===== config.mk =====
export PLATFORM = ihp-sg13g2
export DESIGN_NAME = prog_truth_table
export DESIGN_NICKNAME = d
export VERILOG_FILES = /design/src/rtl/prog_tt_pkg.sv /design/src/rtl/tt_shift_loader.sv /design/src/rtl/prog_truth_table.sv
export SDC_FILE = /design/constraint.sdc
export NUM_CORES = 1
export LEC_CHECK = 0
export BUFFER_PORTS_ARGS = -buffer_cell sg13g2_buf_2
export CAP_MARGIN = 20
export CORE_MARGIN = 24
export CORE_UTILIZATION = 31
export CTS_BUF_LIST = sg13g2_buf_4
export DETAILED_ROUTE_END_ITERATION = 10
export GPL_TIMING_DRIVEN = 0
export SLEW_MARGIN = 10
export SYNTH_ARGS = -nofsm -noshare
export SYNTH_HDL_FRONTEND = slang
export SYNTH_SLANG_ARGS = --single-unit
export TNS_END_PERCENT = 1

===== constraint.sdc =====
create_clock -name clk -period 2.52 [get_ports clk]
set_input_delay 0.378 -clock clk [delete_from_list [all_inputs] [get_ports clk]]
set_output_delay 0.378 -clock clk [all_outputs]
set_load 0.01 [all_outputs]

===== src/rtl/prog_tt_pkg.sv =====
`default_nettype none
// ============================================================================
// Module   : prog_tt_pkg
// Purpose  : Shared definitions for the programmable truth-table unit:
//            load-FSM state encoding and the table-width helper.
// Ports    : none (package)
// Revision : 1.0 - initial release
// ============================================================================
package prog_tt_pkg;

  // Load sequencer states.
  typedef enum logic {
    IDLE = 1'b0,
    LOAD = 1'b1
  } load_state_e;

  // Number of table entries for an n-input function.
  function automatic int tt_w(input int n);
    return 1 << n;
  endfunction

endpackage
`default_nettype wire


===== src/rtl/tt_shift_loader.sv =====
`default_nettype none
// ============================================================================
// Module   : tt_shift_loader
// Purpose  : Serial loader for a truth table. Collects TT_W bits MSB-first into
//            a shadow register and flags the cycle on which the table completes.
// Ports    : clk, reset  - clock, synchronous active-high reset
//            i_start     - begin (or restart) a load; wins over i_valid
//            i_valid     - i_bit carries a table bit this cycle
//            i_bit       - serial table bit, MSB first
//            o_shadow    - completed table (shadow with the current bit appended),
//                          meaningful when o_commit is high
//            o_commit    - high in the cycle whose edge accepts the last bit
//            o_busy      - a load is in progress
// Revision : 1.0 - initial release
// ============================================================================
module tt_shift_loader
  import prog_tt_pkg::*;
#(
  parameter int N_IN = 3
) (
  input  logic                    clk,
  input  logic                    reset,
  input  logic                    i_start,
  input  logic                    i_valid,
  input  logic                    i_bit,
  output logic [tt_w(N_IN)-1:0]   o_shadow,
  output logic                    o_commit,
  output logic                    o_busy
);

  localparam int             c_tt_w      = tt_w(N_IN);
  // Counter is one bit wider than the index so the full count does not wrap.
  localparam logic [N_IN:0]  c_cnt_full  = (N_IN+1)'(c_tt_w);

  load_state_e          r_state;
  logic [N_IN:0]        r_cnt;
  logic [c_tt_w-1:0]    r_shadow;

  logic [c_tt_w-1:0]    w_shift;
  logic [N_IN:0]        w_cnt_inc;
  logic                 w_accept;
  logic                 w_commit;

  assign w_shift   = {r_shadow[c_tt_w-2:0], i_bit};
  assign w_cnt_inc = r_cnt + 1'b1;
  // A start in the same cycle drops the bit.
  assign w_accept  = (r_state == LOAD) && i_valid && !i_start;
  assign w_commit  = w_accept && (w_cnt_inc == c_cnt_full);

  // The completed table is handed over combinationally so the top can commit
  // it on the very edge that accepts the last bit.
  assign o_shadow  = w_shift;
  assign o_commit  = w_commit;
  assign o_busy    = (r_state == LOAD);

  always_ff @(posedge clk) begin
    if (reset) begin
      r_state  <= IDLE;
      r_cnt    <= '0;
      r_shadow <= '0;
    end else begin
      case (r_state)
        IDLE: begin
          if (i_start) begin
            r_state  <= LOAD;
            r_cnt    <= '0;
            r_shadow <= '0;
          end
        end
        LOAD: begin
          if (i_start) begin
            // Restart: discard the partial table, stay in LOAD.
            r_cnt    <= '0;
            r_shadow <= '0;
          end else if (i_valid) begin
            r_shadow <= w_shift;
            r_cnt    <= w_cnt_inc;
            if (w_commit) begin
              r_state <= IDLE;
            end
          end
        end
        default: r_state <= IDLE;
      endcase
    end
  end

endmodule
`default_nettype wire


===== src/rtl/prog_truth_table.sv =====
`default_nettype none
// ============================================================================
// Module   : prog_truth_table
// Purpose  : Registered N-input boolean function unit backed by a truth table
//            that can be reloaded serially while evaluation keeps running.
// Ports    : clk, reset            - clock, synchronous active-high reset
//            in_valid, in_vec      - evaluation request; in_vec is the table index
//            out_valid, y          - result, one cycle after in_valid
//            cfg_start             - begin/restart a table load
//            cfg_valid, cfg_bit    - serial table bits, MSB (index TT_W-1) first
//            cfg_busy              - load in progress
//            cfg_done              - one-cycle pulse after the new table commits
// Revision : 1.0 - initial release
// ============================================================================
module prog_truth_table
  import prog_tt_pkg::*;
#(
  parameter int                   N_IN    = 3,
  parameter logic [tt_w(N_IN)-1:0] INIT_TT = 8'h31
) (
  input  logic              clk,
  input  logic              reset,
  input  logic              in_valid,
  input  logic [N_IN-1:0]   in_vec,
  output logic              out_valid,
  output logic              y,
  input  logic              cfg_start,
  input  logic              cfg_valid,
  input  logic              cfg_bit,
  output logic              cfg_busy,
  output logic              cfg_done
);

  localparam int c_tt_w = tt_w(N_IN);

  logic [c_tt_w-1:0] r_active_tt;
  logic              r_y;
  logic              r_out_valid;
  logic              r_cfg_done;

  logic [c_tt_w-1:0] w_shadow;
  logic              w_commit;
  logic              w_busy;

  tt_shift_loader #(
    .N_IN (N_IN)
  ) u_loader (
    .clk      (clk),
    .reset    (reset),
    .i_start  (cfg_start),
    .i_valid  (cfg_valid),
    .i_bit    (cfg_bit),
    .o_shadow (w_shadow),
    .o_commit (w_commit),
    .o_busy   (w_busy)
  );

  // Evaluation reads r_active_tt before this edge's update, so a lookup on
  // the commit edge still sees the old table.
  always_ff @(posedge clk) begin
    if (reset) begin
      r_active_tt <= INIT_TT;
      r_y         <= 1'b0;
      r_out_valid <= 1'b0;
      r_cfg_done  <= 1'b0;
    end else begin
      r_out_valid <= in_valid;
      if (in_valid) begin
        r_y <= r_active_tt[in_vec];
      end
      if (w_commit) begin
        r_active_tt <= w_shadow;
      end
      r_cfg_done <= w_commit;
    end
  end

  assign y         = r_y;
  assign out_valid = r_out_valid;
  assign cfg_done  = r_cfg_done;
  assign cfg_busy  = w_busy;

endmodule
`default_nettype wire


---- Word-level counts from Yosys, hierarchy flattened ----
Cells that the tools add are included.
word-level totals
  register bits ........................... 23
  input bits .............................. 9
  bits in latches ......................... 0
  ROM bits ................................ 0
  RAM bits ................................ 0
  output and inout port bits .............. 4
  memories ................................ 0
cells by class
  order comparisons ....................... 1
  add/subtract/negate cells ............... 1
  $mul .................................... 0
  muxes and demuxes ....................... 15
  shift-type cells ........................ 0
  equality and inequality tests ........... 3
  reduce and logical (&&, ||, !) cells .... 5
  div/mod/pow operators ................... 0
  bitwise logic cells ..................... 1
operator list
  cell                                                number
  2-to-1 mux 7 bit                                    3
  one-hot mux 7 bit (2 select lines)                  1
  2-to-1 mux 4 bit                                    3
  one-hot mux 4 bit (2 select lines)                  1
  2-to-1 mux 1 bit                                    5
  adder 4 x 1 -> 4 bit, second input constant         1
  == test 4 bit, second input constant                1
  < comparator 3 x 4 -> 1 bit, second input constant  1
  binary-select mux 1 bit (select 3 bit)              1
  logical AND 1 bit                                   3
  inequality test 3 bit, second input constant        1
  inequality test 2 bit, second input constant        1
  one-hot mux 1 bit (2 select lines)                  1
  AND reduction 2 bit                                 1
  zero test 1 bit                                     1
  inverter 1 bit                                      1

---- Logic depth before layout (Yosys ltp) ----
Gate-level depths: netlist (run 1).
  depth in word-level cells ............... 7
  gate-level depth with buffers ........... 5

---- Modules after synthesis ----
From an unflattened synthesis (run 1), not the netlist that was laid out.
unflattened totals
  cell total of the unflattened synthesis .. 106
  area total of the unflattened synthesis .. 1,883.3 µm²
by module, submodules not included
  module            seq. area each (µm²)  times used  area an instance (µm²)  cells each
  tt_shift_loader   587.9                 1           967.1                   55
  prog_truth_table  538.9                 1           916.3                   51

---- Worst setup path before layout (run 1) ----
No wires, ideal clock.
  path kind ............................... input to register
  start ................................... input port cfg_valid
  end ..................................... register r_active_tt[6]
  buffers on the path ..................... 1
  library setup time ...................... 117 ps
  setup slack ............................. 1,386 ps
  arrival time ............................ 1,017 ps
  stages .................................. 5
  cell sequence ........................... and4_2 -> nand3_1 -> buf_4 -> mux2_1 -> and2_1
between the ends
  cells in the longest elaborated chain, start to end .. 3
RTL lines
  what                            RTL line                source
  start: declaration              prog_truth_table.sv:28  input logic cfg_valid,
  logical AND 1 bit (2 in a row)  tt_shift_loader.sv:47   assign w_accept = (r_state == LOAD) && i_valid && !i_start;
  logical AND 1 bit               tt_shift_loader.sv:48   assign w_commit = w_accept && (w_cnt_inc == c_cnt_full);
  end signal: assignment          prog_truth_table.sv:72  r_active_tt <= w_shadow;
  end: declaration                prog_truth_table.sv:36  logic [c_tt_w-1:0] r_active_tt;
Every way passes these cells.
A chain may end at the register's enable or synchronous reset.

---- Final worst setup path (run 1) ----
  start ................................... input port cfg_valid
  end ..................................... register r_active_tt[1]
Same word-level chain as after synthesis.

==> impl_metrics.env, run 1 <==
export IMPL_status="completed"
export IMPL_netlist_area_um2=1870
export IMPL_post_place_ws_ns=1.07
export IMPL_clock_latency_ns=0.20
export IMPL_crit_path_max_incr_delay_ns=0.21
export IMPL_grtUsageTotal_pct=2.79
export IMPL_ios=13
export IMPL_synth_distinct_cells=19
export IMPL_arrival_ns=1.32
export IMPL_crit_fanout=8
export IMPL_fp_dieH_um=126
export IMPL_rsz0062_at_grt="false"
export IMPL_grt_max_degree=9
export IMPL_grt_antenna_before_repair=0
export IMPL_numCtsBuffers=5
export IMPL_fmax_ghz=0.811
export IMPL_cts_resized=0
export IMPL_drtPass1Iterations=4
export IMPL_holdBufCountCts=0
export IMPL_yosysTopAreaCell="dfrbpq_1"
export IMPL_cp_start_kind="primary input"
export IMPL_cts_sinks=23
export IMPL_cts_htree_levels=2
export IMPL_final_hold_viol_count=0
export IMPL_cts_setup_buffers=0
export IMPL_slew_viol_final=0
export IMPL_synth_area_per_cell_um2=18.7
export IMPL_drtAntennaViolNets=0
export IMPL_grt_pass1_vias=774
export IMPL_drt_metal2_wl_um=1660
export IMPL_drt_iter0_markers=42
export IMPL_cp_end_kind="register"
export IMPL_fin_nets=154
export IMPL_vias_per_cell=4.99
export IMPL_critical_path_slowest_cell="and4_2"
export IMPL_worstPathRequired_ns=2.60
export IMPL_core_area_um2=5550
export IMPL_hp_class="reg -> reg"
export IMPL_synth_cells=100
export IMPL_fin_util_pct=40.5
export IMPL_routedWlPerCell_um=19.6
export IMPL_postLayoutSetupSlackWorst_ns=1.29
export IMPL_cp_cell_sequence="buf_2 -> and4_2 -> nand3_1 -> buf_4 -> buf_1 -> mux2_1 -> and2_1"
export IMPL_num_tap_cells=0
export IMPL_finalSetupTns_ns=0
export IMPL_vias=718
export IMPL_root_buffer="buf_4"
export IMPL_ys_seq_elements=23
export IMPL_port_buffers=12
export IMPL_cap_violations=0
export IMPL_yosys_warnings=1
export IMPL_fp_dieW_um=126
export IMPL_period_share_pct=48.9
export IMPL_slew_headroom_pct=93.1
export IMPL_cts_tree="done"
export IMPL_dp_hpwl_um=2270
export IMPL_yosys_top_cells_area="dfrbpq_1 (60%), nand2_1 (7.0%), a21oi_1 (6.8%), mux2_1 (4.8%), nor2b_1 (3.9%)"
export IMPL_clock_path_buffers=2
export IMPL_dr_wl_metal4_um=3
export IMPL_wl_metal3_um=1160
export IMPL_ys_seq_area_share_pct=60.1
export IMPL_p_leak_nw=213
export IMPL_critPathKind="in -> reg"
export IMPL_routed_wl_um=2820
export IMPL_finClkSkew_ns=0.00118
export IMPL_setup_viol=0
export IMPL_insertedDiodeCount=0
export IMPL_overflow=0
export IMPL_clkTransAtPathRegs_ns=0.04
export IMPL_drive_gt1_share_pct=13.2
export IMPL_power_density_nw_per_um2=298
export IMPL_vdd_drop_max_mv=1.26
export IMPL_start_util_pct=33.8
export IMPL_gp_congestion=0.501
export IMPL_route_detailed_drc=0
export IMPL_drv_fanout=0
export IMPL_yosysTopAreaCellShare_pct=60.1
export IMPL_placed_cell_area_um2=2170
export IMPL_tightest_slew_ns=0.172
export IMPL_postLayoutCellArea_um2=2250
export IMPL_grt_pass1_wl_um=4770
export IMPL_dieArea_um2=15800
export IMPL_rows=19
export IMPL_final_min_clock_period_ns=1.23
export IMPL_area_growth_synth_to_final_pct=20.0
[state kept, by name, indices dropped and copies added, names as in the netlist]
signal,cells
out_valid,1
u_loader.r_cnt,4
r_active_tt,8
y,1
cfg_done,1
u_loader.o_busy,1
u_loader.r_shadow,7
[routing by layer]
layer	track usage, %	part of all wire, %	up-vias
Metal1	-	-	416
Metal5	0	0	-
Metal4	0	0.11	0
Metal3	4.15	41	2
Metal2	7.42	59	300
[layout make-up]
cell class              count  area, um2
fillers                   347       3300
flip-flops and latches     23       1130
multi-input cells          72        706
tie cells                  23        167
repair buffers             16        138
clock buffers               5       72.6
plain buffers               3       29.0
clock inverters             1       5.44
inverters                   1       5.44
[metrics by stage]
step	hold WS (ns)	instances	power, mW
after floorplan	0.273	122	0.510
after global placement	0.287	134	0.521
after detailed placement	0.291	138	0.522
after CTS	0.303	144	0.674
after global routing	0.323	144	0.693
final	0.304	144	0.670
[critical path, delay by kind of cell]
family,cells,cell delay [ns]
multiplexers,1,0.17
buffers and inverters,3,0.33
AND/OR/NAND/NOR,3,0.44
[worst paths after layout]
kind	start	end	slack, ns	depth (start not counted)
min	u_loader.r_shadow[6]	u_loader.r_shadow[6]	0.30	2
max reg2reg	u_loader.o_busy	r_active_tt[1]	1.30	6
max	cfg_valid	r_active_tt[1]	1.29	7
min reg2reg	u_loader.r_shadow[6]	u_loader.r_shadow[6]	0.30	2
[where the power goes]
part	switching (mW)	internal (mW)
Combinational	0.0154	0.00997
Clock	0.0793	0.0743
Sequential	0.00156	0.489
Total	0.0963	0.574
[placed cells by master (no fill, tap or decap)]
master and instances:
a21oi_1 14, xnor2_1 2, nor2b_1 8, nor2_1 9
mux2_1 5, nand3_1 1, xor2_1 1, buf_2 12
dfrbpq_1 23, and2_1 6, or2_1 1, and4_2 1
tiehi 23, inv_1 2, nand2_1 18, buf_4 6
o21ai_1 4, buf_1 6, nand3b_1 1, mux4_1 1
[cells in the mapped netlist]
cell type   n
or2_1       1
tiehi       1
o21ai_1     4
nand3b_1    1
inv_1       1
dfrbpq_1   23
a21oi_1    14
nor2b_1     8
and2_1      6
xnor2_1     2
xor2_1      1
buf_4       1
mux4_1      1
nand3_1     1
nor2_1      9
and4_2      1
buf_1       2
nand2_1    18
mux2_1      5
[cell families after synthesis]
| logic type | Yosys count | synth area share, % |
|---|---|---|
| AND/OR/NAND/NOR | 45 | 19.7 |
| flip-flops | 23 | 60.1 |
| AO/OA/AOI/OAI | 18 | 8.71 |
| multiplexers | 6 | 6.87 |
| buffers and inverters | 4 | 1.84 |
| XOR/XNOR | 3 | 2.32 |
| other | 1 | 0.387 |
Note: power is estimated with default switching activity, not from simulation.
==> inputs of run 2 (changes only) <==
==> constraint.sdc (replaced) <==
create_clock -name clk -period 1.05 [get_ports clk]
set_input_delay 0.1575 -clock clk [delete_from_list [all_inputs] [get_ports clk]]
set_output_delay 0.1575 -clock clk [all_outputs]
set_load 0.01 [all_outputs]
==> impl_metrics.env, run 2 (synthesis results as in run 1) <==
export IMPL_cp_start_kind="register"
export IMPL_final_min_clock_period_ns=1.02
export IMPL_slew_headroom_pct=93.3
export IMPL_holdWs_ns=0.104
export IMPL_hp_class="in -> reg"
export IMPL_final_cell_mix="tiehi (23), dfrbpq_1 (21), nand2_1 (18), a21oi_1 (14), buf_2 (13)"
export IMPL_grt_pass1_wl_um=4850
export IMPL_dp_hpwl_um=2270
export IMPL_grt_max_degree=9
export IMPL_tightest_slew_ns=0.167
export IMPL_vias_per_cell=4.88
export IMPL_rows=19
export IMPL_drive_gt1_share_pct=15.9
export IMPL_cp_cell_sequence="and4_2 -> nand3_1 -> buf_4 -> buf_8 -> mux2_1 -> and2_1"
export IMPL_numCtsBuffers=5
export IMPL_route_detailed_drc=0
export IMPL_routed_wl_um=2910
export IMPL_start_util_pct=33.8
export IMPL_crit_path_max_incr_delay_ns=0.19
export IMPL_insertedDiodeCount=0
export IMPL_fmax_ghz=0.979
export IMPL_port_buffers=12
export IMPL_num_tap_cells=0
export IMPL_critical_path_slowest_cell="dfrbpq_2"
export IMPL_cts_tree="done"
export IMPL_dieArea_um2=15800
export IMPL_drt_iter0_markers=36
export IMPL_routedWlPerCell_um=19.3
export IMPL_overflow=0
export IMPL_final_hold_viol_count=0
export IMPL_ios=13
export IMPL_top_register="r_active_tt"
export IMPL_worstPathRequired_ns=1.13
export IMPL_core_area_um2=5550
export IMPL_clkTransAtPathRegs_ns=0.04
export IMPL_reg_largest_list="r_active_tt x8, u_loader.r_shadow x7, u_loader.r_cnt x4"
export IMPL_critPathKind="reg -> reg"
export IMPL_rsz0062_at_grt="true"
export IMPL_clock_latency_ns=0.19
export IMPL_finClkSkew_ns=0.00208
export IMPL_arrival_ns=1.10
export IMPL_crit_fanout=8
export IMPL_drv_fanout=0
export IMPL_grt_pass1_vias=786
export IMPL_fin_nets=161
export IMPL_gp_congestion=0.501
export IMPL_layout_commonest_cell="tiehi"
export IMPL_grtUsageTotal_pct=2.85
export IMPL_largest_reg_flops=8
export IMPL_area_growth_synth_to_final_pct=24.1
export IMPL_setup_viol=0
export IMPL_postLayoutCellArea_um2=2330
export IMPL_cts_sinks=23
export IMPL_clock_path_buffers=2
export IMPL_holdBufCountCts=0
export IMPL_p_total_mw=1.61
export IMPL_status="completed"
export IMPL_p_leak_nw=210
export IMPL_placed_cell_area_um2=2170
export IMPL_fp_dieH_um=126
export IMPL_power_density_nw_per_um2=693
export IMPL_period_share_pct=97.3
export IMPL_vias=737
export IMPL_fp_dieW_um=126
export IMPL_cap_violations=0
export IMPL_drtAntennaViolNets=0
export IMPL_vdd_drop_max_mv=2.51
export IMPL_drtPass1Iterations=3
export IMPL_grt_antenna_before_repair=0
export IMPL_root_buffer="buf_4"
export IMPL_cts_htree_levels=2
export IMPL_slew_viol_final=0
export IMPL_cp_end_kind="register"
## run 2: cell types whose count changed in the layout (fill, tap and decap cells not counted)
cell / before / now
buf_1: 6 / 11
dfrbpq_1: 23 / 21
dfrbpq_2: 0 / 2
buf_2: 12 / 13
buf_8: 0 / 1
nor2_1: 9 / 8
nor2_2: 0 / 1
## run 2: worst max-delay path: cells and delay by family, from the launching register on
family / cells / cell delay [ns]
flops: 1 / 0.19
buf+inv: 2 / 0.19
mux: 1 / 0.13
simple gates: 3 / 0.39
## run 2: path summary, 6_finish.rpt
check                                       endpoint  depth (start not counted)  slack (ns)                 start
worst max-delay path                  r_active_tt[2]                          6        0.03     u_loader.r_cnt[0]
worst max register to register        r_active_tt[2]                          6        0.03     u_loader.r_cnt[0]
worst min register to register  u_loader.r_shadow[6]                          2        0.30  u_loader.r_shadow[6]
worst min-delay path                       out_valid                          2        0.10                 reset
## run 2: power by group
| part | internal [mW] | switching [mW] |
|---|---|---|
| logic | 0.0255 | 0.0391 |
| registers | 1.18 | 0.00234 |
| clock network | 0.178 | 0.191 |
## run 2: stage by stage
step                setup TNS, ns  setup WS [ns]  util, %  instances
CTS                             0       0.000203     41.7        150
global route               -0.130        -0.0470     41.9        151
finish                          0         0.0284     41.9        151
global placement                0         0.0124     38.6        134
floorplan                       0         0.0574        -        122
detailed placement         -0.897         -0.177     39.1        138
## run 2: area by class of cell
type | instances | area [um2]
fillers | 344 | 3220
flip-flops and latches | 23 | 1130
multi-input cells | 72 | 709
repair buffers | 23 | 207
tie cells | 23 | 167
clock buffers | 5 | 72.6
plain buffers | 3 | 29.0
clock inverters | 1 | 5.44
inverters | 1 | 5.44
## run 2: layer usage
| metal | routed length [um] | GRT usage (%) | vias up |
|---|---|---|---|
| Metal2 | 1740 | 7.65 | 304 |
| Metal4 | 10 | 0 | 0 |
| Metal1 | - | - | 429 |
| Metal3 | 1160 | 4.15 | 4 |
| Metal5 | 0 | 0 | - |
## run 2: what timing repair did
item | in CTS | in global routing
resized for setup | 5 | 2
pin swaps | 2 | 0
setup buffers | 6 | 1
setup endpoints to repair | 6 | 8
gates cloned | 0 | 0
